This run uses the IHP SG13G2 PDK with a modified .lib file. The gates' delay, capacitance and power values were changed, so the results differ from those of the original IHP SG13G2. The other PDK files (.lef, .gds, wire RC) are unchanged.

==> config.mk <==
export PLATFORM = ihp-sg13g2
export DESIGN_NAME = mem_access_initiator
export DESIGN_NICKNAME = d
export VERILOG_FILES = /design/src/rtl/mem_access_initiator.sv
export SDC_FILE = /design/constraint.sdc
export NUM_CORES = 1
export LEC_CHECK = 0
export ABC_AREA = 0
export BUFFER_PORTS_ARGS = -buffer_cell sg13g2_buf_2
export CORE_MARGIN = 20
export CORE_UTILIZATION = 30
export CTS_BUF_LIST = sg13g2_buf_2
export DETAILED_ROUTE_END_ITERATION = 7
export HOLD_SLACK_MARGIN = 0.02
export LIB_FILES = /design/modified/sg13g2_stdcell_typ_1p20V_25C.lib
export MAX_ROUTING_LAYER = Metal4
export PLACE_DENSITY_LB_ADDON = 0.15
export SYNTH_ARGS = -nofsm -noshare
export SYNTH_HDL_FRONTEND = slang
export SYNTH_SLANG_ARGS = --single-unit
==> constraint.sdc <==
create_clock -name clk -period 2.3 [get_ports clk]
set_input_delay 0.69 -clock clk [delete_from_list [all_inputs] [get_ports clk]]
set_output_delay 0.69 -clock clk [all_outputs]
set_load 0.05 [all_outputs]
==> src/rtl/mem_access_initiator.sv <==
// mem_access_initiator: load/store initiator between the MEM stage and the
// 512-byte big-endian data RAM.
//
// One command at a time is taken on the req_* valid/ready handshake.
// Its size and address alignment are checked: byte is always legal,
// halfword needs addr[0]=0, word needs addr[1:0]=00, and size 11 is illegal.
// A faulting command goes straight to the response and never touches
// the RAM. A legal command runs the RAM port as follows:
//   SETUP   : mem_* driven from the command, mem_enable low
//   ACCESS  : mem_enable high for ACCESS_CYCLES cycles
//   CAPTURE : mem_enable low, load data registered
//   RESP    : response held until resp_ready
//
// Ports
//   clk, rst_n                 clock, async active-low reset
//   req_valid/req_ready        command handshake
//   req_write                  1 = store, 0 = load
//   req_size                   00 byte, 01 half, 10 word, 11 illegal
//   req_signed                 sign-extend a byte/half load
//   req_addr, req_wdata        byte address, right-justified store data
//   resp_valid/resp_ready      response handshake
//   resp_rdata                 load data (0 for stores and faults)
//   resp_fault                 misaligned address or illegal size
//   mem_enable                 RAM Enable (RAM acts on its rising edge)
//   mem_read_write             RAM ReadWrite, 1 = write
//   mem_address                RAM Address
//   mem_data_in                RAM DataIn
//   mem_size                   RAM Size
//   mem_sign_extend            RAM SignExtend, {1'b0, signed}
//   mem_data_out               RAM DataOut

module mem_access_initiator #(
    parameter int ADDR_W        = 9,
    parameter int ACCESS_CYCLES = 2
) (
    input  logic              clk,
    input  logic              rst_n,

    input  logic              req_valid,
    output logic              req_ready,
    input  logic              req_write,
    input  logic [1:0]        req_size,
    input  logic              req_signed,
    input  logic [ADDR_W-1:0] req_addr,
    input  logic [31:0]       req_wdata,

    output logic              resp_valid,
    input  logic              resp_ready,
    output logic [31:0]       resp_rdata,
    output logic              resp_fault,

    output logic              mem_enable,
    output logic              mem_read_write,
    output logic [ADDR_W-1:0] mem_address,
    output logic [31:0]       mem_data_in,
    output logic [1:0]        mem_size,
    output logic [1:0]        mem_sign_extend,
    input  logic [31:0]       mem_data_out
);

    // Down-counter wide enough for ACCESS_CYCLES-1.
    localparam int CNT_W =
        (ACCESS_CYCLES > 1) ? $clog2(ACCESS_CYCLES) : 1;
    localparam logic [CNT_W-1:0] CNT_LOAD =
        CNT_W'(ACCESS_CYCLES - 1);

    typedef enum logic [2:0] {
        S_IDLE,
        S_SETUP,
        S_ACCESS,
        S_CAPTURE,
        S_RESP
    } state_t;

    state_t            r_state;
    state_t            w_next;

    logic [CNT_W-1:0]  r_cnt;

    // Latched command; these registers drive the RAM port directly,
    // so they only change on a legal accept and otherwise hold.
    logic              r_write;
    logic [1:0]        r_size;
    logic              r_signed;
    logic [ADDR_W-1:0] r_addr;
    logic [31:0]       r_wdata;

    logic              r_enable;
    logic              r_resp_valid;
    logic [31:0]       r_rdata;
    logic              r_fault;

    logic              w_req_ready;
    logic              w_accept;
    logic              w_fault;
    logic              w_cnt_zero;
    logic              w_resp_done;

    // Alignment / size check on the incoming command.
    always_comb begin
        w_fault = 1'b0;
        unique case (req_size)
            2'b00:   w_fault = 1'b0;
            2'b01:   w_fault = req_addr[0];
            2'b10:   w_fault = |req_addr[1:0];
            default: w_fault = 1'b1;
        endcase
    end

    assign w_accept    = req_valid && w_req_ready;
    assign w_cnt_zero  = (r_cnt == '0);
    assign w_resp_done = r_resp_valid && resp_ready;

    always_ff @(posedge clk or negedge rst_n) begin
        if (!rst_n) begin
            r_state <= S_IDLE;
        end else begin
            r_state <= w_next;
        end
    end

    always_comb begin
        w_next      = r_state;
        w_req_ready = 1'b0;
        unique case (r_state)
            S_IDLE: begin
                w_req_ready = 1'b1;
                if (req_valid) begin
                    w_next = w_fault ? S_RESP : S_SETUP;
                end
            end
            S_SETUP: begin
                w_next = S_ACCESS;
            end
            S_ACCESS: begin
                if (w_cnt_zero) begin
                    w_next = S_CAPTURE;
                end
            end
            S_CAPTURE: begin
                w_next = S_RESP;
            end
            S_RESP: begin
                if (resp_ready) begin
                    w_next = S_IDLE;
                end
            end
            default: begin
                w_next = S_IDLE;
            end
        endcase
    end

    // Enable length counter: loaded in SETUP, counts down in ACCESS.
    always_ff @(posedge clk or negedge rst_n) begin
        if (!rst_n) begin
            r_cnt <= '0;
        end else if (r_state == S_SETUP) begin
            r_cnt <= CNT_LOAD;
        end else if (r_state == S_ACCESS && !w_cnt_zero) begin
            r_cnt <= r_cnt - 1'b1;
        end
    end

    // Command latch / RAM port drivers. A faulting command never
    // disturbs the RAM-side registers.
    always_ff @(posedge clk or negedge rst_n) begin
        if (!rst_n) begin
            r_write  <= 1'b0;
            r_size   <= 2'b00;
            r_signed <= 1'b0;
            r_addr   <= '0;
            r_wdata  <= '0;
        end else if (w_accept && !w_fault) begin
            r_write  <= req_write;
            r_size   <= req_size;
            r_signed <= req_signed;
            r_addr   <= req_addr;
            r_wdata  <= req_wdata;
        end
    end

    // Registered enable so the RAM sees a clean pulse; it rises
    // exactly once per legal command.
    always_ff @(posedge clk or negedge rst_n) begin
        if (!rst_n) begin
            r_enable <= 1'b0;
        end else begin
            r_enable <= (w_next == S_ACCESS);
        end
    end

    // Response path.
    always_ff @(posedge clk or negedge rst_n) begin
        if (!rst_n) begin
            r_resp_valid <= 1'b0;
            r_rdata      <= '0;
            r_fault      <= 1'b0;
        end else begin
            r_resp_valid <= (w_next == S_RESP);
            if (w_accept) begin
                r_rdata <= '0;
                r_fault <= w_fault;
            end else if (r_state == S_CAPTURE) begin
                r_rdata <= r_write ? 32'h0 : mem_data_out;
            end else if (w_resp_done) begin
                r_rdata <= '0;
                r_fault <= 1'b0;
            end
        end
    end

    assign req_ready       = w_req_ready;
    assign resp_valid      = r_resp_valid;
    assign resp_rdata      = r_rdata;
    assign resp_fault      = r_fault;

    assign mem_enable      = r_enable;
    assign mem_read_write  = r_write;
    assign mem_address     = r_addr;
    assign mem_data_in     = r_wdata;
    assign mem_size        = r_size;
    assign mem_sign_extend = {1'b0, r_signed};

endmodule

==> ihp-sg13g2_excerpts/config.mk <==
# From ihp-sg13g2/config.mk (excerpt)
# The design's config.mk overrides what is set with ?=.
export DONT_USE_CELLS += \
sg13g2_lgcp_1 \
sg13g2_sighold \
sg13g2_slgcp_1 \
sg13g2_dfrbp_2
export IO_PLACER_V ?= Metal2
export IO_PLACER_H ?= Metal3
export MIN_ROUTING_LAYER    ?= Metal2
export MAX_ROUTING_LAYER    ?= Metal5
==> ihp-sg13g2_excerpts/tech.lef <==
# From ihp-sg13g2/lef/sg13g2_tech.lef (excerpt)
LAYER Metal1
  TYPE ROUTING ;
  DIRECTION HORIZONTAL ;
  PITCH 0.42 ;
  WIDTH 0.16 ;
END Metal1
LAYER Metal2
  TYPE ROUTING ;
  DIRECTION VERTICAL ;
  PITCH 0.48 ;
  WIDTH 0.20 ;
END Metal2
LAYER Metal3
  TYPE ROUTING ;
  DIRECTION HORIZONTAL ;
  PITCH 0.42 ;
  WIDTH 0.20 ;
END Metal3
LAYER Metal4
  TYPE ROUTING ;
  DIRECTION VERTICAL ;
  PITCH 0.48 ;
  WIDTH 0.20 ;
END Metal4
LAYER Metal5
  TYPE ROUTING ;
  DIRECTION HORIZONTAL ;
  PITCH 0.42 ;
  WIDTH 0.20 ;
END Metal5
# From ihp-sg13g2/lef/sg13g2_stdcell.lef (excerpt)
SITE CoreSite
  CLASS CORE ;
  SIZE 0.48 BY 3.78 ;
END CoreSite
==> ihp-sg13g2_excerpts/setRC.tcl <==
# From ihp-sg13g2/setRC.tcl (excerpt)
# Resistance in kohm and capacitance in pF, per um of wire. Final timing uses extracted values instead.
set_layer_rc -layer Metal2 -resistance 2.53519E-03 -capacitance 1.69121E-04
set_layer_rc -layer Metal3 -resistance 1.54329E-03 -capacitance 1.82832E-04
set_layer_rc -layer Metal4 -resistance 6.31424E-04 -capacitance 1.66454E-04
set_layer_rc -layer Metal5 -resistance 6.84051E-04 -capacitance 8.57431E-05
set_wire_rc -signal -resistance 2.07259E-03 -capacitance 1.73072E-04
set_wire_rc -clock -resistance 2.48603E-03 -capacitance 1.44812E-04
==> ihp-sg13g2_excerpts/modified/cells.lib <==
/* modified .lib: these are not the original PDK's values */
/* Excerpt of the modified library that the flow read. Cells: for some kinds of gate, the type with
   the most total area after synthesis of run 1. Some cells of the worst setup path after synthesis
   of run 1 are included. Delay tables are given for some arcs of that path, cut to the rows and
   columns near its slews and loads. Of an arc's conditions, only those that set its delay on the
   path are kept. Further tables are examples, with their first few index points only. Other cells,
   attributes and tables are omitted. */
/* /design/modified/sg13g2_stdcell_typ_1p20V_25C.lib (modified) */
library (sg13g2_stdcell_typ_1p20V_25C) {
  delay_model : table_lookup;
  capacitive_load_unit (1,pf);
  leakage_power_unit : "1pW";
  time_unit : "1ns";
  voltage_unit : "1V";
  nom_voltage : 1.2;
  power_lut_template (POWER_7x7ds1) {
    variable_1 : input_transition_time;
    variable_2 : total_output_net_capacitance;
  }
  lu_table_template (TIMING_DELAY_7x7ds1) {
    variable_1 : input_net_transition;
    variable_2 : total_output_net_capacitance;
  }
  power_lut_template (passive_POWER_7x1ds1) {
    variable_1 : input_transition_time;
  }
  cell (sg13g2_a21o_1) {
    area : 12.7008;
    cell_leakage_power : 296.014;
    pin (X) {
      direction : "output";
      function : "((A1*A2)+B1)";
      timing () {
        related_pin : "A1";
        timing_sense : positive_unate;
        timing_type : combinational;
        cell_rise (TIMING_DELAY_7x7ds1) {
          index_1 ("0.0186, 0.0966, 0.174");
          index_2 ("0.001, 0.0234, 0.039");
          values ( \
            "0.0565381, 0.106022, 0.136831", \
            "0.0816501, 0.131221, 0.162016", \
            "0.0994469, 0.149804, 0.180622" \
          );
        }
      }
      internal_power () {
        related_pin : "B1";
        rise_power (POWER_7x7ds1) {
          index_1 ("0.0186, 0.0966, 0.174");
          index_2 ("0.001, 0.0234");
          values ( \
            "0.00466731, 0.00497808", \
            "0.00440143, 0.00466518", \
            "0.00440672, 0.00458237" \
          );
        }
      }
    }
    pin (A1) {
      direction : "input";
      capacitance : 0.00263605;
      rise_capacitance : 0.00262868;
      fall_capacitance : 0.00264343;
    }
    pin (A2) {
      direction : "input";
      capacitance : 0.00272312;
      rise_capacitance : 0.00276585;
      fall_capacitance : 0.00268038;
    }
    pin (B1) {
      direction : "input";
      capacitance : 0.00255268;
      rise_capacitance : 0.00261508;
      fall_capacitance : 0.00249029;
    }
  }
  cell (sg13g2_and2_1) {
    area : 9.072;
    cell_leakage_power : 251.826;
    pin (X) {
      direction : "output";
      function : "(A*B)";
      timing () {
        related_pin : "A";
        timing_sense : positive_unate;
        timing_type : combinational;
        cell_rise (TIMING_DELAY_7x7ds1) {
          index_1 ("0.0186, 0.0966");
          index_2 ("0.001, 0.0234, 0.039");
          values ( \
            "0.0603307, 0.122925, 0.162694", \
            "0.0896234, 0.153103, 0.192804" \
          );
        }
      }
    }
    pin (A) {
      direction : "input";
      capacitance : 0.00272054;
      rise_capacitance : 0.00272248;
      fall_capacitance : 0.00271859;
    }
    pin (B) {
      direction : "input";
      capacitance : 0.00271365;
      rise_capacitance : 0.00277077;
      fall_capacitance : 0.00265653;
    }
  }
  cell (sg13g2_buf_16) {
    area : 45.36;
    cell_leakage_power : 1399.24;
    pin (X) {
      direction : "output";
      function : "A";
      timing () {
        related_pin : "A";
        timing_sense : positive_unate;
        timing_type : combinational;
        cell_rise (TIMING_DELAY_7x7ds1) {
          index_1 ("0.0186, 0.0966");
          index_2 ("0.001, 0.3744");
          values ( \
            "0.0520517, 0.120846", \
            "0.0870573, 0.156962" \
          );
        }
      }
    }
    pin (A) {
      direction : "input";
      capacitance : 0.0167089;
      rise_capacitance : 0.0169891;
      fall_capacitance : 0.0164287;
    }
  }
  cell (sg13g2_dfrbpq_1) {
    area : 48.9888;
    cell_leakage_power : 1072.08;
    pin (Q) {
      direction : "output";
      function : "IQ";
      timing () {
        related_pin : "CLK";
        timing_sense : non_unate;
        timing_type : rising_edge;
        cell_rise (TIMING_DELAY_7x7ds1) {
          index_1 ("0.0186, 0.0966");
          index_2 ("0.001, 0.0234, 0.039");
          values ( \
            "0.090661, 0.128502, 0.153626", \
            "0.112452, 0.150627, 0.175818" \
          );
        }
      }
    }
    pin (CLK) {
      direction : "input";
      capacitance : 0.00268659;
      rise_capacitance : 0.00288027;
      fall_capacitance : 0.00246063;
      internal_power () {
        rise_power (passive_POWER_7x1ds1) {
          index_1 ("0.0186, 0.0966, 0.174");
          values ( \
            "0.0101631, 0.00980766, 0.00983195" \
          );
        }
      }
    }
    pin (D) {
      direction : "input";
      capacitance : 0.00137703;
      rise_capacitance : 0.00136724;
      fall_capacitance : 0.00138683;
    }
    pin (RESET_B) {
      direction : "input";
      capacitance : 0.00493406;
      rise_capacitance : 0.00494369;
      fall_capacitance : 0.00492603;
    }
    ff (IQ,IQN) {
      clear : "RESET_B'";
      clocked_on : "CLK";
      next_state : "D";
    }
  }
  cell (sg13g2_inv_1) {
    area : 5.4432;
    cell_leakage_power : 125.376;
    pin (Y) {
      direction : "output";
      function : "!(A)";
      timing () {
        related_pin : "A";
        timing_sense : negative_unate;
        timing_type : combinational;
        cell_rise (TIMING_DELAY_7x7ds1) {
          index_1 ("0.0186, 0.0966, 0.174");
          index_2 ("0.001, 0.0234, 0.039");
          values ( \
            "0.0108993, 0.0449954, 0.0679126", \
            "0.0211117, 0.0675109, 0.0913413", \
            "0.0262134, 0.0853459, 0.111956" \
          );
        }
      }
    }
    pin (A) {
      direction : "input";
      capacitance : 0.00209324;
      rise_capacitance : 0.00213102;
      fall_capacitance : 0.00205547;
    }
  }
  cell (sg13g2_mux2_1) {
    area : 18.144;
    cell_leakage_power : 376.899;
    pin (X) {
      direction : "output";
      function : "(!S*A0)+(S*A1)";
      timing () {
        related_pin : "S";
        timing_sense : negative_unate;
        timing_type : combinational;
        when : "(A0 * !A1)";
        cell_fall (TIMING_DELAY_7x7ds1) {
          index_1 ("0.0186, 0.0966");
          index_2 ("0.001, 0.0234");
          values ( \
            "0.0831642, 0.12281", \
            "0.103195, 0.142798" \
          );
        }
      }
      internal_power () {
        related_pin : "S";
        rise_power (POWER_7x7ds1) {
          index_1 ("0.0186, 0.0966");
          index_2 ("0.001, 0.0234, 0.039");
          values ( \
            "0.00762449, 0.00794419, 0.00796729", \
            "0.00754776, 0.00785125, 0.00790031" \
          );
        }
      }
    }
    pin (A0) {
      direction : "input";
      capacitance : 0.00241908;
      rise_capacitance : 0.00245602;
      fall_capacitance : 0.00238213;
    }
    pin (A1) {
      direction : "input";
      capacitance : 0.00250961;
      rise_capacitance : 0.0025464;
      fall_capacitance : 0.00247282;
    }
    pin (S) {
      direction : "input";
      capacitance : 0.00439377;
      rise_capacitance : 0.00443403;
      fall_capacitance : 0.00435351;
    }
  }
  cell (sg13g2_nand2b_1) {
    area : 9.072;
    cell_leakage_power : 180.065;
    pin (Y) {
      direction : "output";
      function : "!(!A_N*B)";
      timing () {
        related_pin : "A_N";
        timing_sense : positive_unate;
        timing_type : combinational;
        cell_rise (TIMING_DELAY_7x7ds1) {
          index_1 ("0.0186, 0.0966");
          index_2 ("0.001, 0.0234, 0.039");
          values ( \
            "0.0338584, 0.0764159, 0.104705", \
            "0.0555367, 0.0984653, 0.126875" \
          );
        }
      }
    }
    pin (A_N) {
      direction : "input";
      capacitance : 0.00168163;
      rise_capacitance : 0.00170407;
      fall_capacitance : 0.0016592;
    }
    pin (B) {
      direction : "input";
      capacitance : 0.00226903;
      rise_capacitance : 0.00235778;
      fall_capacitance : 0.00218028;
    }
  }
  cell (sg13g2_nor2_2) {
    area : 10.8864;
    cell_leakage_power : 172.495;
    pin (Y) {
      direction : "output";
      function : "!(A+B)";
      timing () {
        related_pin : "A";
        timing_sense : negative_unate;
        timing_type : combinational;
        cell_fall (TIMING_DELAY_7x7ds1) {
          index_1 ("0.0186, 0.0966");
          index_2 ("0.001, 0.0234");
          values ( \
            "0.0215168, 0.0462434", \
            "0.0444898, 0.0836891" \
          );
        }
      }
      timing () {
        related_pin : "B";
        timing_sense : negative_unate;
        timing_type : combinational;
        cell_rise (TIMING_DELAY_7x7ds1) {
          index_1 ("0.0186, 0.0966");
          index_2 ("0.001, 0.0234, 0.039");
          values ( \
            "0.0282654, 0.0903787, 0.131927", \
            "0.0469423, 0.12125, 0.163732" \
          );
        }
      }
    }
    pin (A) {
      direction : "input";
      capacitance : 0.00452659;
      rise_capacitance : 0.00449093;
      fall_capacitance : 0.00456225;
    }
    pin (B) {
      direction : "input";
      capacitance : 0.00437137;
      rise_capacitance : 0.00448587;
      fall_capacitance : 0.00425686;
    }
  }
  cell (sg13g2_nor3_1) {
    area : 9.072;
    pin (Y) {
      direction : "output";
      function : "!(A+B+C)";
      timing () {
        related_pin : "A";
        timing_sense : negative_unate;
        timing_type : combinational;
        cell_rise (TIMING_DELAY_7x7ds1) {
          index_1 ("0.0186, 0.0966");
          index_2 ("0.001, 0.0234");
          values ( \
            "0.0698576, 0.250798", \
            "0.0931294, 0.275715" \
          );
        }
      }
    }
    pin (A) {
      direction : "input";
      capacitance : 0.00234856;
      rise_capacitance : 0.0023167;
      fall_capacitance : 0.00238042;
    }
    pin (B) {
      direction : "input";
      capacitance : 0.00235736;
      rise_capacitance : 0.00234987;
      fall_capacitance : 0.00236487;
    }
    pin (C) {
      direction : "input";
      capacitance : 0.00226103;
      rise_capacitance : 0.00232142;
      fall_capacitance : 0.00220065;
    }
  }
  cell (sg13g2_o21ai_1) {
    area : 9.072;
    cell_leakage_power : 235.55;
    pin (Y) {
      direction : "output";
      function : "!((A1+A2)*B1)";
      timing () {
        related_pin : "A1";
        timing_sense : negative_unate;
        timing_type : combinational;
        cell_rise (TIMING_DELAY_7x7ds1) {
          index_1 ("0.0186, 0.0966");
          index_2 ("0.001, 0.0234, 0.039");
          values ( \
            "0.0414417, 0.138649, 0.20521", \
            "0.0591159, 0.15874, 0.225477" \
          );
        }
      }
    }
    pin (A1) {
      direction : "input";
      capacitance : 0.00249495;
      rise_capacitance : 0.00256349;
      fall_capacitance : 0.0024264;
    }
    pin (A2) {
      direction : "input";
      capacitance : 0.00247204;
      rise_capacitance : 0.00261038;
      fall_capacitance : 0.00233371;
    }
    pin (B1) {
      direction : "input";
      capacitance : 0.00237513;
      rise_capacitance : 0.00244172;
      fall_capacitance : 0.00230853;
    }
  }
  cell (sg13g2_or2_1) {
    area : 9.072;
    cell_leakage_power : 205.662;
    pin (X) {
      direction : "output";
      function : "(A+B)";
      timing () {
        related_pin : "A";
        timing_sense : positive_unate;
        timing_type : combinational;
        cell_rise (TIMING_DELAY_7x7ds1) {
          index_1 ("0.0186, 0.0966, 0.174");
          index_2 ("0.001, 0.0234, 0.039");
          values ( \
            "0.0326927, 0.0709578, 0.0961489", \
            "0.0542476, 0.0928162, 0.118038", \
            "0.0681483, 0.107221, 0.132419" \
          );
        }
      }
    }
    pin (A) {
      direction : "input";
      capacitance : 0.00180219;
      rise_capacitance : 0.00179529;
      fall_capacitance : 0.00180908;
    }
    pin (B) {
      direction : "input";
      capacitance : 0.0016769;
      rise_capacitance : 0.00171474;
      fall_capacitance : 0.00163905;
    }
  }
  cell (sg13g2_tielo) {
    area : 7.2576;
    cell_leakage_power : 59.5834;
    pin (L_LO) {
      direction : "output";
      function : "0";
    }
  }
}
The following results are with the modified .lib, not the original.
# Yosys cells after proc, flatten, opt, wreduce, memory -nomap -nowiden
# Cells that the tools add are included.
# W data, S select, Z words.
[totals] inputBits=81 out_inout_bits=82 register_bits=84
[op_classes] n_addsub=1 reduce_logical=12 n_mux=16 eq_ne=9
[ops] op="$mux W32" count=4
[ops] op="$pmux W3 S5" count=1
[ops] op="$mux W3" count=4
[ops] op="$eq A3 B2 Y1 const B" count=3
[ops] op="$eq A3 B3 Y1 const B" count=2
[ops] op="$mux W1" count=6
[ops] op="$logic_and A1 B1 Y1" count=4
[ops] op="$reduce_bool A2 Y1" count=2
[ops] op="$eq A3 B1 Y1 const B" count=1
[ops] op="$logic_not A3 Y1" count=1
[ops] op="$pmux W1 S3" count=1
[ops] op="$reduce_bool A3 Y1" count=1
[ops] op="$eq A2 B1 Y1 const B" count=1
[ops] op="$eq A2 B2 Y1 const B" count=1
[ops] op="$logic_not A2 Y1" count=1
[ops] op="$ne A2 B2 Y1 const B" count=1
[ops] op="$reduce_and A2 Y1" count=1
[ops] op="$reduce_or A2 Y1" count=1
[ops] op="$logic_not A1 Y1" count=1
[ops] op="$sub A1 B1 Y1 const B" count=1

# Logic depth before layout (Yosys ltp)
# Gate-level depths: netlist of run 1.
[logic_depth] word_depth=6 ltp_mapped=6

# Least setup slack after synthesis of run 1
# Ideal clock, no wire load.
[synth_timing] kind="input-to-reg" start="in req_addr[0]" end="reg r_write, in the netlist mem_read_write" cell_stages=6 setup_slack_ns=1.083 path_buffers=2 required_time_ns=2.232 t_arrival_ns=1.149 cell_sequence="nor3_1 > nor2_2 > nor2_2 > buf_8 > buf_16 > mux2_1"
[synth_via] elab_chain_len=4
[synth_rtl] element="start: declaration" line="44" rtl="input logic [ADDR_W-1:0] req_addr,"
[synth_rtl] element="$reduce_or A2 Y1" line="105" rtl="2'b10: w_fault = |req_addr[1:0];"
[synth_rtl] element="$pmux W1 S3 *" line="102" rtl="unique case (req_size)"
[synth_rtl] element="$logic_not A1 Y1 *" line="174" rtl="end else if (w_accept && !w_fault) begin"
[synth_rtl] element="$logic_and A1 B1 Y1 *" line="174"
[synth_rtl] element="end signal: assignment" line="175" rtl="r_write <= req_write;"
[synth_rtl] element="end: declaration" line="82" rtl="logic r_write;"
# Every way passes the cells marked *; elsewhere a longest branch is shown, timed or not.
# A chain may end at the register's enable or synchronous reset.

# Cells and area after synthesis of run 1, for the excerpt's cell types
[synth_cells_by_type] cell_type="dfrbpq_1" count=83 total_area_um2=4066.1
[synth_cells_by_type] cell_type="mux2_1" count=45 total_area_um2=816.5
[synth_cells_by_type] cell_type="a21o_1" count=32 total_area_um2=406.4
[synth_cells_by_type] cell_type="and2_1" count=32 total_area_um2=290.3
[synth_cells_by_type] cell_type="buf_16" count=4 total_area_um2=181.4
[synth_cells_by_type] cell_type="nand2b_1" count=4 total_area_um2=36.3
[synth_cells_by_type] cell_type="nor2_2" count=3 total_area_um2=32.7
[synth_cells_by_type] cell_type="o21ai_1" count=3 total_area_um2=27.2
[synth_cells_by_type] cell_type="nor3_1" count=2 total_area_um2=18.1
[synth_cells_by_type] cell_type="or2_1" count=2 total_area_um2=18.1
[synth_cells_by_type] cell_type="inv_1" count=3 total_area_um2=16.3
[synth_cells_by_type] cell_type="tielo" count=1 total_area_um2=7.3
[synth_cells_by_type] cell_type="types not in the excerpt (10)" count=24 total_area_um2=281.2
[synth_cells_by_type] cell_type="total" count=238 total_area_um2=6198.0

# Cell delays on the worst setup path before layout of run 1
# Ideal clock, no wire load.
[synth_launch] kind="input-to-reg" input_arrival_ns=0.6900
[synth_path_arcs] cell_type="nor3_1" arc="A->Y" edges="fall->rise" input_slew_ns=0.0000 fanout=1 load_pF=0.0045 arc_delay_ns=0.0924
[synth_path_arcs] cell_type="nor2_2" arc="A->Y" edges="rise->fall" input_slew_ns=0.0860 fanout=2 load_pF=0.0064 arc_delay_ns=0.0504
[synth_path_arcs] cell_type="nor2_2" arc="B->Y" edges="fall->rise" input_slew_ns=0.0311 fanout=1 load_pF=0.0085 arc_delay_ns=0.0528
[synth_path_arcs] cell_type="buf_8" arc="A->X" edges="rise->rise" input_slew_ns=0.0503 fanout=10 load_pF=0.0946 arc_delay_ns=0.1005
[synth_path_arcs] cell_type="buf_16" arc="A->X" edges="rise->rise" input_slew_ns=0.0563 fanout=10 load_pF=0.0443 arc_delay_ns=0.0770
[synth_path_arcs] cell_type="mux2_1" arc="S->X" edges="rise->fall" input_slew_ns=0.0248 fanout=1 load_pF=0.0014 arc_delay_ns=0.0854
[synth_path_end] t_arrival_ns=1.1486 required_time_ns=2.2318 setup_slack_ns=1.0832

The following results are with the modified .lib, not the original.
==> summary.md, run 1 <==
| Metric | Value |
|---|---|
| Outcome | `complete, but fails checks` |
| Violated checks | `max-fanout violations` |
| Ant diodes | `0` |
| Final worst path period share | `64.4%` |
| Clock input transition at the sequential cells of the worst setup and hold paths | `70 ps` |
| Number of violations reported at the end of detailed-routing iteration 0 | `74` |
| Fillers | `1267` |
| Mean instance size in the synthesized netlist | `26.0 µm²` |
| Multi-input gate area in the final layout | `1790 µm²` |
| Hold Path Class | `reg2reg` |
| Clock buffer count from CTS | `17` |
| Wire length after detailed routing | `13700 µm` |
| Setup slack after layout | `819 ps` |
| PD cells | `630 nW/µm²` |
| Initial antenna violation count | `0` |
| Post-layout min period | `1480 ps` |
| Endpoint of the worst register-to-register path | `mem_address[5]` |
| Sequential share of the synthesized area | `65.6%` |
| Number of nets still failing antenna checks after routing | `0` |
| Share of layout cells above drive strength 1 | `43.8%` |
| Total of endpoints with negative setup slack in the final report | `0` |
| Synth area leader | `dfrbpq_1` |
| Number of gates given a new drive strength after cts | `0` |
| Unrepaired setup endpoints after global routing | `no` |
| Boundary Pins | `163` |
| Taps Inserted | `0` |
| Final cell count without fillers | `450` |
| Leak Pwr | `887 nW` |
| Worst reg2reg setup slack | `1230 ps` |
| Synthesis Warnings | `1` |
| HPWL after DPL | `11200 µm` |
| Min-Delay Endpoint | `resp_fault` |
| Final TNS setup | `0 ps` |
| Final weighted congestion in routability-driven placement | `0.748` |
| Highest fanout seen on the critical path | `6` |
| Max capacitance violation total | `0` |
| Crit start category | `register` |
| Chip height | `184 µm` |
| TritonCTS Sinks | `83` |
| Vias in the first global route | `2814` |
| Crit path required time | `1610 ps` |
| Pin count of the biggest net entering global routing | `17` |
| Top post-synthesis cells by area | `dfrbpq_1 (66%), mux2_1 (13%), a21o_1 (6.6%), and2_1 (4.7%), buf_16 (2.9%)` |
| Maximum achievable frequency | `0.675 GHz` |
| Via Count | `2372` |
| Max-fanout violation count | `1` |
| Area share of the largest cell type after synthesis | `65.6%` |
| Global-route wire length before repair | `20200 µm` |
| Area of the core | `20100 µm²` |
| Worst-margin pin slew | `237 ps` |
| Kind of end point of the critical path | `output port` |
| Area occupied by registers | `4070 µm²` |
| Die boundary width | `184 µm` |
| Postcts setup bufs | `0` |
| Initial cell density of the core | `30.9%` |
| Htree depth | `4` |
| Relative slew slack | `90.6%` |
| CTS tree | `built` |
| Residual DRC | `0` |
| Routed vias/inst | `5.27` |
| Global Route Usage Sum | `7.68%` |
| Depth of the worst register-to-register path | `7` |
| Count of cells along the worst hold path | `2` |
| Arrival time at the worst endpoint | `790 ps` |
| Number of storage elements in the synthesis netlist | `83` |
| Layout-stage area growth over the synthesis result | `26.9%` |
| Detailed-routing iteration count for the pre-antenna-repair pass | `4` |
| Netlist cell types | `22` |
| Synthesized Nets | `319` |
| Minimum setup slack after placement | `677 ps` |
| Final-report hold violation count | `0` |
| Reg2Reg Launch Point | `resp_valid` |
| Max IR drop VDD | `5.81 mV` |
| CTS hold repair buffers | `0` |
| CTS root buffer | `buf_2` |
| Routed len/inst | `30.4 µm` |
| Inst Count DP | `420` |
| Total congestion overflow after global routing | `0` |
| Placement Rows | `37` |
| Hold_sp | `resp_fault` |
| Critical Setup Path Class | `reg2out` |
| Insertion delay to the later sink of the worst-skew pair | `300 ps` |
| Post-Synthesis Cell Area | `6200 µm²` |
| CTS max path bufs | `2` |
| Max-slew violation total from the final report | `0` |
| Synthesized instance count | `238` |
| Port Buffers | `161` |
| Total number of nets in the final design | `520` |
| Setup skew after layout | `9.52 ps` |
| DIE AREA | `33800 µm²` |
==> per-stage QoR <==
step / utilization (%) / hold WS [ps] / instance area, µm² / total power [mW]
final: 39.2 / 171 / 7870 / 4.96
after global routing: 39.2 / 187 / 7870 / 5.20
after CTS: 39.2 / 174 / 7870 / 5.03
after detailed placement: 37.8 / 163 / 7590 / 4.50
after global placement: 37.8 / 159 / 7590 / 4.50
after floorplan: - / 169 / 6200 / 3.94
==> worst max-delay path, cell delays in order (launching register included) <==
cell and delay (ps):
dfrbpq_1 130, buf_1 90, nor3_2 110, buf_2 160
==> cell usage after synthesis <==
| library cell | n |
|---|---|
| a21o_1 | 32 |
| and2_1 | 32 |
| buf_16 | 4 |
| buf_8 | 4 |
| nand3b_1 | 1 |
| dfrbpq_1 | 83 |
| inv_1 | 3 |
| nand2_2 | 1 |
| a21oi_1 | 4 |
| nand3_1 | 2 |
| buf_1 | 6 |
| or2_1 | 2 |
| nand2_1 | 3 |
| mux2_1 | 45 |
| nor3_1 | 2 |
| tielo | 1 |
| o21ai_1 | 3 |
| or4_2 | 1 |
| nor3_2 | 1 |
| a22oi_1 | 1 |
| nor2_2 | 3 |
| nand2b_1 | 4 |
==> power breakdown <==
part           internal [mW]  switching (mW)
clock                  0.221           0.319
sequential              2.44           0.165
combinational          0.564            1.25
==> logic make-up after synthesis <==
family / synth area share [%]
and+or+nand+nor: 7.93
buffers and inverters: 5.42
DFF: 65.6
other: 0.117
AOI/OAI and AO/OA: 7.76
muxes: 13.2
==> cell usage in the layout (no fill, tap or decap) <==
cell	netlist	final
nand3b_1	1	1
nor3_1	2	2
a21oi_1	4	4
buf_1	6	35
and2_1	32	32
buf_2	0	191
dfrbpq_1	83	83
nand3_1	2	2
nor3_2	1	1
or4_2	1	1
a22oi_1	1	1
nor2_2	3	3
tielo	1	1
nand2_1	3	3
inv_1	3	3
a21o_1	32	32
or2_1	2	2
nand2b_1	4	4
nand2_2	1	1
mux2_1	45	45
o21ai_1	3	3
==> metal layers <==
metal | routed length, µm | GRT usage, %
Metal2 | 6430 | 11.8
Metal3 | 7240 | 10.4
Metal4 | 7 | 0
Metal5 | 0 | -
==> cell type report <==
| type | instances | share of cell area (%) |
|---|---|---|
| multi-input cells | 137 | 22.7 |
| repair buffers | 196 | 21.8 |
| inverters | 3 | 0.208 |
| clock buffers | 30 | 3.46 |
| flip-flops and latches | 83 | 51.7 |
| tie cells | 1 | 0.0923 |
==> how the worst max path moves through the flow <==
| stage | endpoint | startpoint | depth (start not counted) |
|---|---|---|---|
| after floorplan | mem_read_write | req_addr[0] | 6 |
| after global placement | mem_address[3] | req_addr[0] | 7 |
| after detailed placement | mem_address[5] | req_addr[0] | 7 |
| after CTS | req_ready | resp_valid | 3 |
| after global routing | req_ready | resp_valid | 3 |
| final | req_ready | resp_valid | 3 |
==> registers in the layout (all words and copies together) (netlist names) <==
register	flops
mem_read_write	1
resp_rdata	32
mem_address	9
mem_data_in	32
mem_enable	1
mem_size	2
r_cnt	1
resp_fault	1
resp_valid	1
r_state	2
r_signed	1
(Power assumes the default switching activity.)
==> inputs of run 2 (changes only) <==
Settings changed: ABC_AREA 0 to 1.
Clock period 2.3 ns to 1.28 ns, I/O delays scaled along.
The following results are with the modified .lib, not the original.
==> run 2 against run 1 <==
Net effect: global-route usage fell by 0.10 points; first-iteration DRC count is 19% lower; design area rose by 0.23%; critical path type unchanged; critical path depth grew 1; sequential cell count is the same; utilization hardly changed; synthesized cell count up 17%; non-clock buffer count is the same; via count grew 3.4%; the run still ends with max-fanout violations unresolved.
==> summary.md, run 2 <==
| Metric | Value |
|---|---|
| Initial antenna violation count | `0 (unchanged)` |
| CTS hold repair buffers | `0 (unchanged)` |
| Fraction of the mapped netlist area in compound gates | `5.37% (-2.4 points)` |
| Post-synthesis simple-gate area fraction | `7.61% (-0.32 points)` |
| Final TNS setup | `0 ps (unchanged)` |
| Worst Setup EP | `req_ready` |
| Endpoint of the worst register-to-register path | `resp_rdata[11]` |
| Depth of the worst register-to-register path | `7 (unchanged)` |
| Total congestion overflow after global routing | `0 (unchanged)` |
| Max-slew violation total from the final report | `0 (unchanged)` |
| Taps Inserted | `0 (unchanged)` |
| Area of the core | `20100 µm² (+0.33%)` |
| Worst reg2reg setup slack | `490 ps (-740 ps)` |
| Synthesis Warnings | `1 (unchanged)` |
| Area occupied by registers | `4070 µm² (unchanged)` |
| Final-report hold violation count | `0 (unchanged)` |
| Layout-stage area growth over the synthesis result | `26.2%` |
| Setup skew after layout | `7.91 ps (-1.61 ps)` |
| Design Power | `9.12 mW (+84%)` |
| Reg2Reg Launch Point | `resp_valid` |
| Wire length after detailed routing | `13800 µm (+0.97%)` |
| Critical Path Start | `r_state[0]` |
| Number of nets still failing antenna checks after routing | `0 (unchanged)` |
| Final cell count without fillers | `490 (+8.9%)` |
| Postcts setup bufs | `0 (unchanged)` |
| Commonest cells after routing, fill and taps aside | `buf_2 (198), dfrbpq_1 (83), nand2_1 (46)` |
| Number of storage elements in the synthesis netlist | `83 (unchanged)` |
| Violated checks | `max-fanout violations` |
| Number of gates given a new drive strength after cts | `0 (unchanged)` |
| Die boundary width | `184 µm (+0.30%)` |
| Placement Rows | `37 (unchanged)` |
| Relative slew slack | `91.7% (+1.1 points)` |
| Unrepaired setup endpoints after global routing | `no` |
| Outcome | `complete, but fails checks` |
| Maximum achievable frequency | `0.939 GHz` |
| Final worst path period share | `83.2%` |
| Minimum setup slack after placement | `288 ps (-389 ps)` |
| Crit start category | `register` |
| Port Buffers | `161 (unchanged)` |
| Synthesized instance count | `278 (+17%)` |
| CTS max path bufs | `2 (unchanged)` |
| TritonCTS Sinks | `83 (unchanged)` |
| Fillers | `1274 (+0.55%)` |
| Post-layout min period | `1060 ps` |
| Initial cell density of the core | `31.0% (+0.13 points)` |
| Most common library cell in the layout ignoring fill and taps | `buf_2` |
| Chip height | `184 µm (+0.30%)` |
| HPWL after DPL | `11300 µm (+0.73%)` |
| Ant diodes | `0 (unchanged)` |
| Number of violations reported at the end of detailed-routing iteration 0 | `60 (-19%)` |
| DIE AREA | `34000 µm² (+0.59%)` |
| Post-synthesis xor/xnor area fraction | `0% (unchanged)` |
| Boundary Pins | `163 (unchanged)` |
| CTS tree | `built` |
| Pin count of the biggest net entering global routing | `17 (unchanged)` |
| Area share of the largest cell type after synthesis | `65.1% (-0.50 points)` |
| Global-route wire length before repair | `19900 µm (-1.1%)` |
| Most frequently used flop master after synthesis | `dfrbpq_1` |
| Max IR drop VDD | `9.94 mV (+71%)` |
| Multi-input gate area in the final layout | `1550 µm² (-13%)` |
| Netlist cell types | `17 (-23%)` |
| Routed len/inst | `28.2 µm (-7.3%)` |
| Vias in the first global route | `2870 (+2.0%)` |
| Detailed-routing iteration count for the pre-antenna-repair pass | `4 (unchanged)` |
| Routed vias/inst | `5.00 (-5.1%)` |
| Hold Path Class | `reg2reg` |
| Critical Setup Path Class | `reg2out` |
| Top post-synthesis cells by area | `dfrbpq_1 (65%), mux2_1 (12%), o21ai_1 (5.4%), nand2_1 (5.3%), buf_16 (4.4%)` |
| Leak Pwr | `887 nW (about the same)` |
| Htree depth | `4 (unchanged)` |
| PD cells | `1160 nW/µm² (+84%)` |
| Via Count | `2452 (+3.4%)` |
| Inst Count DP | `460 (+9.5%)` |
| Total number of nets in the final design | `560 (+7.7%)` |
| Kind of end point of the critical path | `output port` |
| Residual DRC | `0 (unchanged)` |
| Worst-margin pin slew | `209 ps (-27.8 ps)` |
| Arrival time at the worst endpoint | `680 ps (-110 ps)` |
| Max-fanout violation count | `1 (unchanged)` |
| Highest fanout seen on the critical path | `4 (-2)` |
| Mean instance size in the synthesized netlist | `22.5 µm² (-14%)` |
| Most common cell in the netlist | `dfrbpq_1` |
| Total of endpoints with negative setup slack in the final report | `0 (unchanged)` |
| Clock buffer count from CTS | `17 (unchanged)` |
| Global Route Usage Sum | `7.57% (-0.10 points)` |
| Insertion delay to the later sink of the worst-skew pair | `300 ps (about the same)` |
| Combinational family with the most area after synthesis | `multiplexers` |
| Post-Synthesis Cell Area | `6250 µm² (+0.76%)` |
| Final weighted congestion in routability-driven placement | `0.712 (-4.8%)` |
| CTS root buffer | `buf_2` |
| Crit path required time | `900 ps (-710 ps)` |
| Synth area leader | `dfrbpq_1` |
| Min Hold Slack | `166 ps (-4.52 ps)` |
| Setup slack after layout | `215 ps (-604 ps)` |
| Sequential share of the synthesized area | `65.1% (-0.50 points)` |
| Share of layout cells above drive strength 1 | `42.0% (-1.7 points)` |
| Clock input transition at the sequential cells of the worst setup and hold paths | `70 ps (about the same)` |
| Most instantiated cells after synthesis | `dfrbpq_1 (83), nand2_1 (46), mux2_1 (41)` |
| Mux cell area share after synthesis | `11.9% (-1.3 points)` |
| Synthesized Nets | `359 (+13%)` |
| Max capacitance violation total | `0 (unchanged)` |
## run 2: worst max-delay path: stages, from the launching register on
cell and delay (ps):
dfrbpq_1 120, nor2_2 60, nand2_1 40, inv_1 30
buf_2 130
## run 2: power by group
part / total, mW / internal, mW / switching (mW)
logic: 3.37 / 1.00 / 2.37
registers: 4.77 / 4.47 / 0.306
clock network: 0.978 / 0.397 / 0.580
total: 9.12 / 5.87 / 3.25
## run 2: through the flow
| step | cell area, µm² | utilization (%) |
|---|---|---|
| after floorplan | 6250 | - |
| after global placement | 7610 | 37.8 |
| after detailed placement | 7610 | 37.8 |
| after CTS | 7880 | 39.1 |
| after global routing | 7880 | 39.1 |
| final | 7880 | 39.1 |
## run 2: layer usage
metal / wire, µm / global-route usage, %
Metal3: 6830 / 9.78
Metal4: 3 / 0
Metal2: 6980 / 12.3
Metal5: 0 / -
## run 2: worst min path at each step
stage                      from              to  slack [ps]  cells past startpoint
2_1_floorplan             r_cnt           r_cnt         150                      2
3_3_place_gp     resp_rdata[22]  resp_rdata[22]         160                      2
3_5_place_dp     resp_rdata[23]  resp_rdata[23]         160                      2
4_1_cts        mem_data_out[23]  resp_rdata[23]         150                      3
5_1_grt         mem_data_out[3]   resp_rdata[3]         120                      3
6_report          resp_rdata[3]   resp_rdata[3]         170                      2
## run 2: cells by family (layout without fill, tap and decap cells)
| kind of cell | after synthesis | in the layout |
|---|---|---|
| AOI/OAI and AO/OA | 37 | 37 |
| buffers and inverters | 56 | 268 |
| DFF | 83 | 83 |
| muxes | 41 | 41 |
| other | 1 | 1 |
| and+or+nand+nor | 60 | 60 |
## run 2: area by class of cell
class / instances / area share (%)
tie: 1 / 0.0921
clock buffer: 30 / 3.45
sequential: 83 / 51.6
inverter: 42 / 2.95
timing repair buffer: 196 / 22.2
multi-input combinational: 138 / 19.7
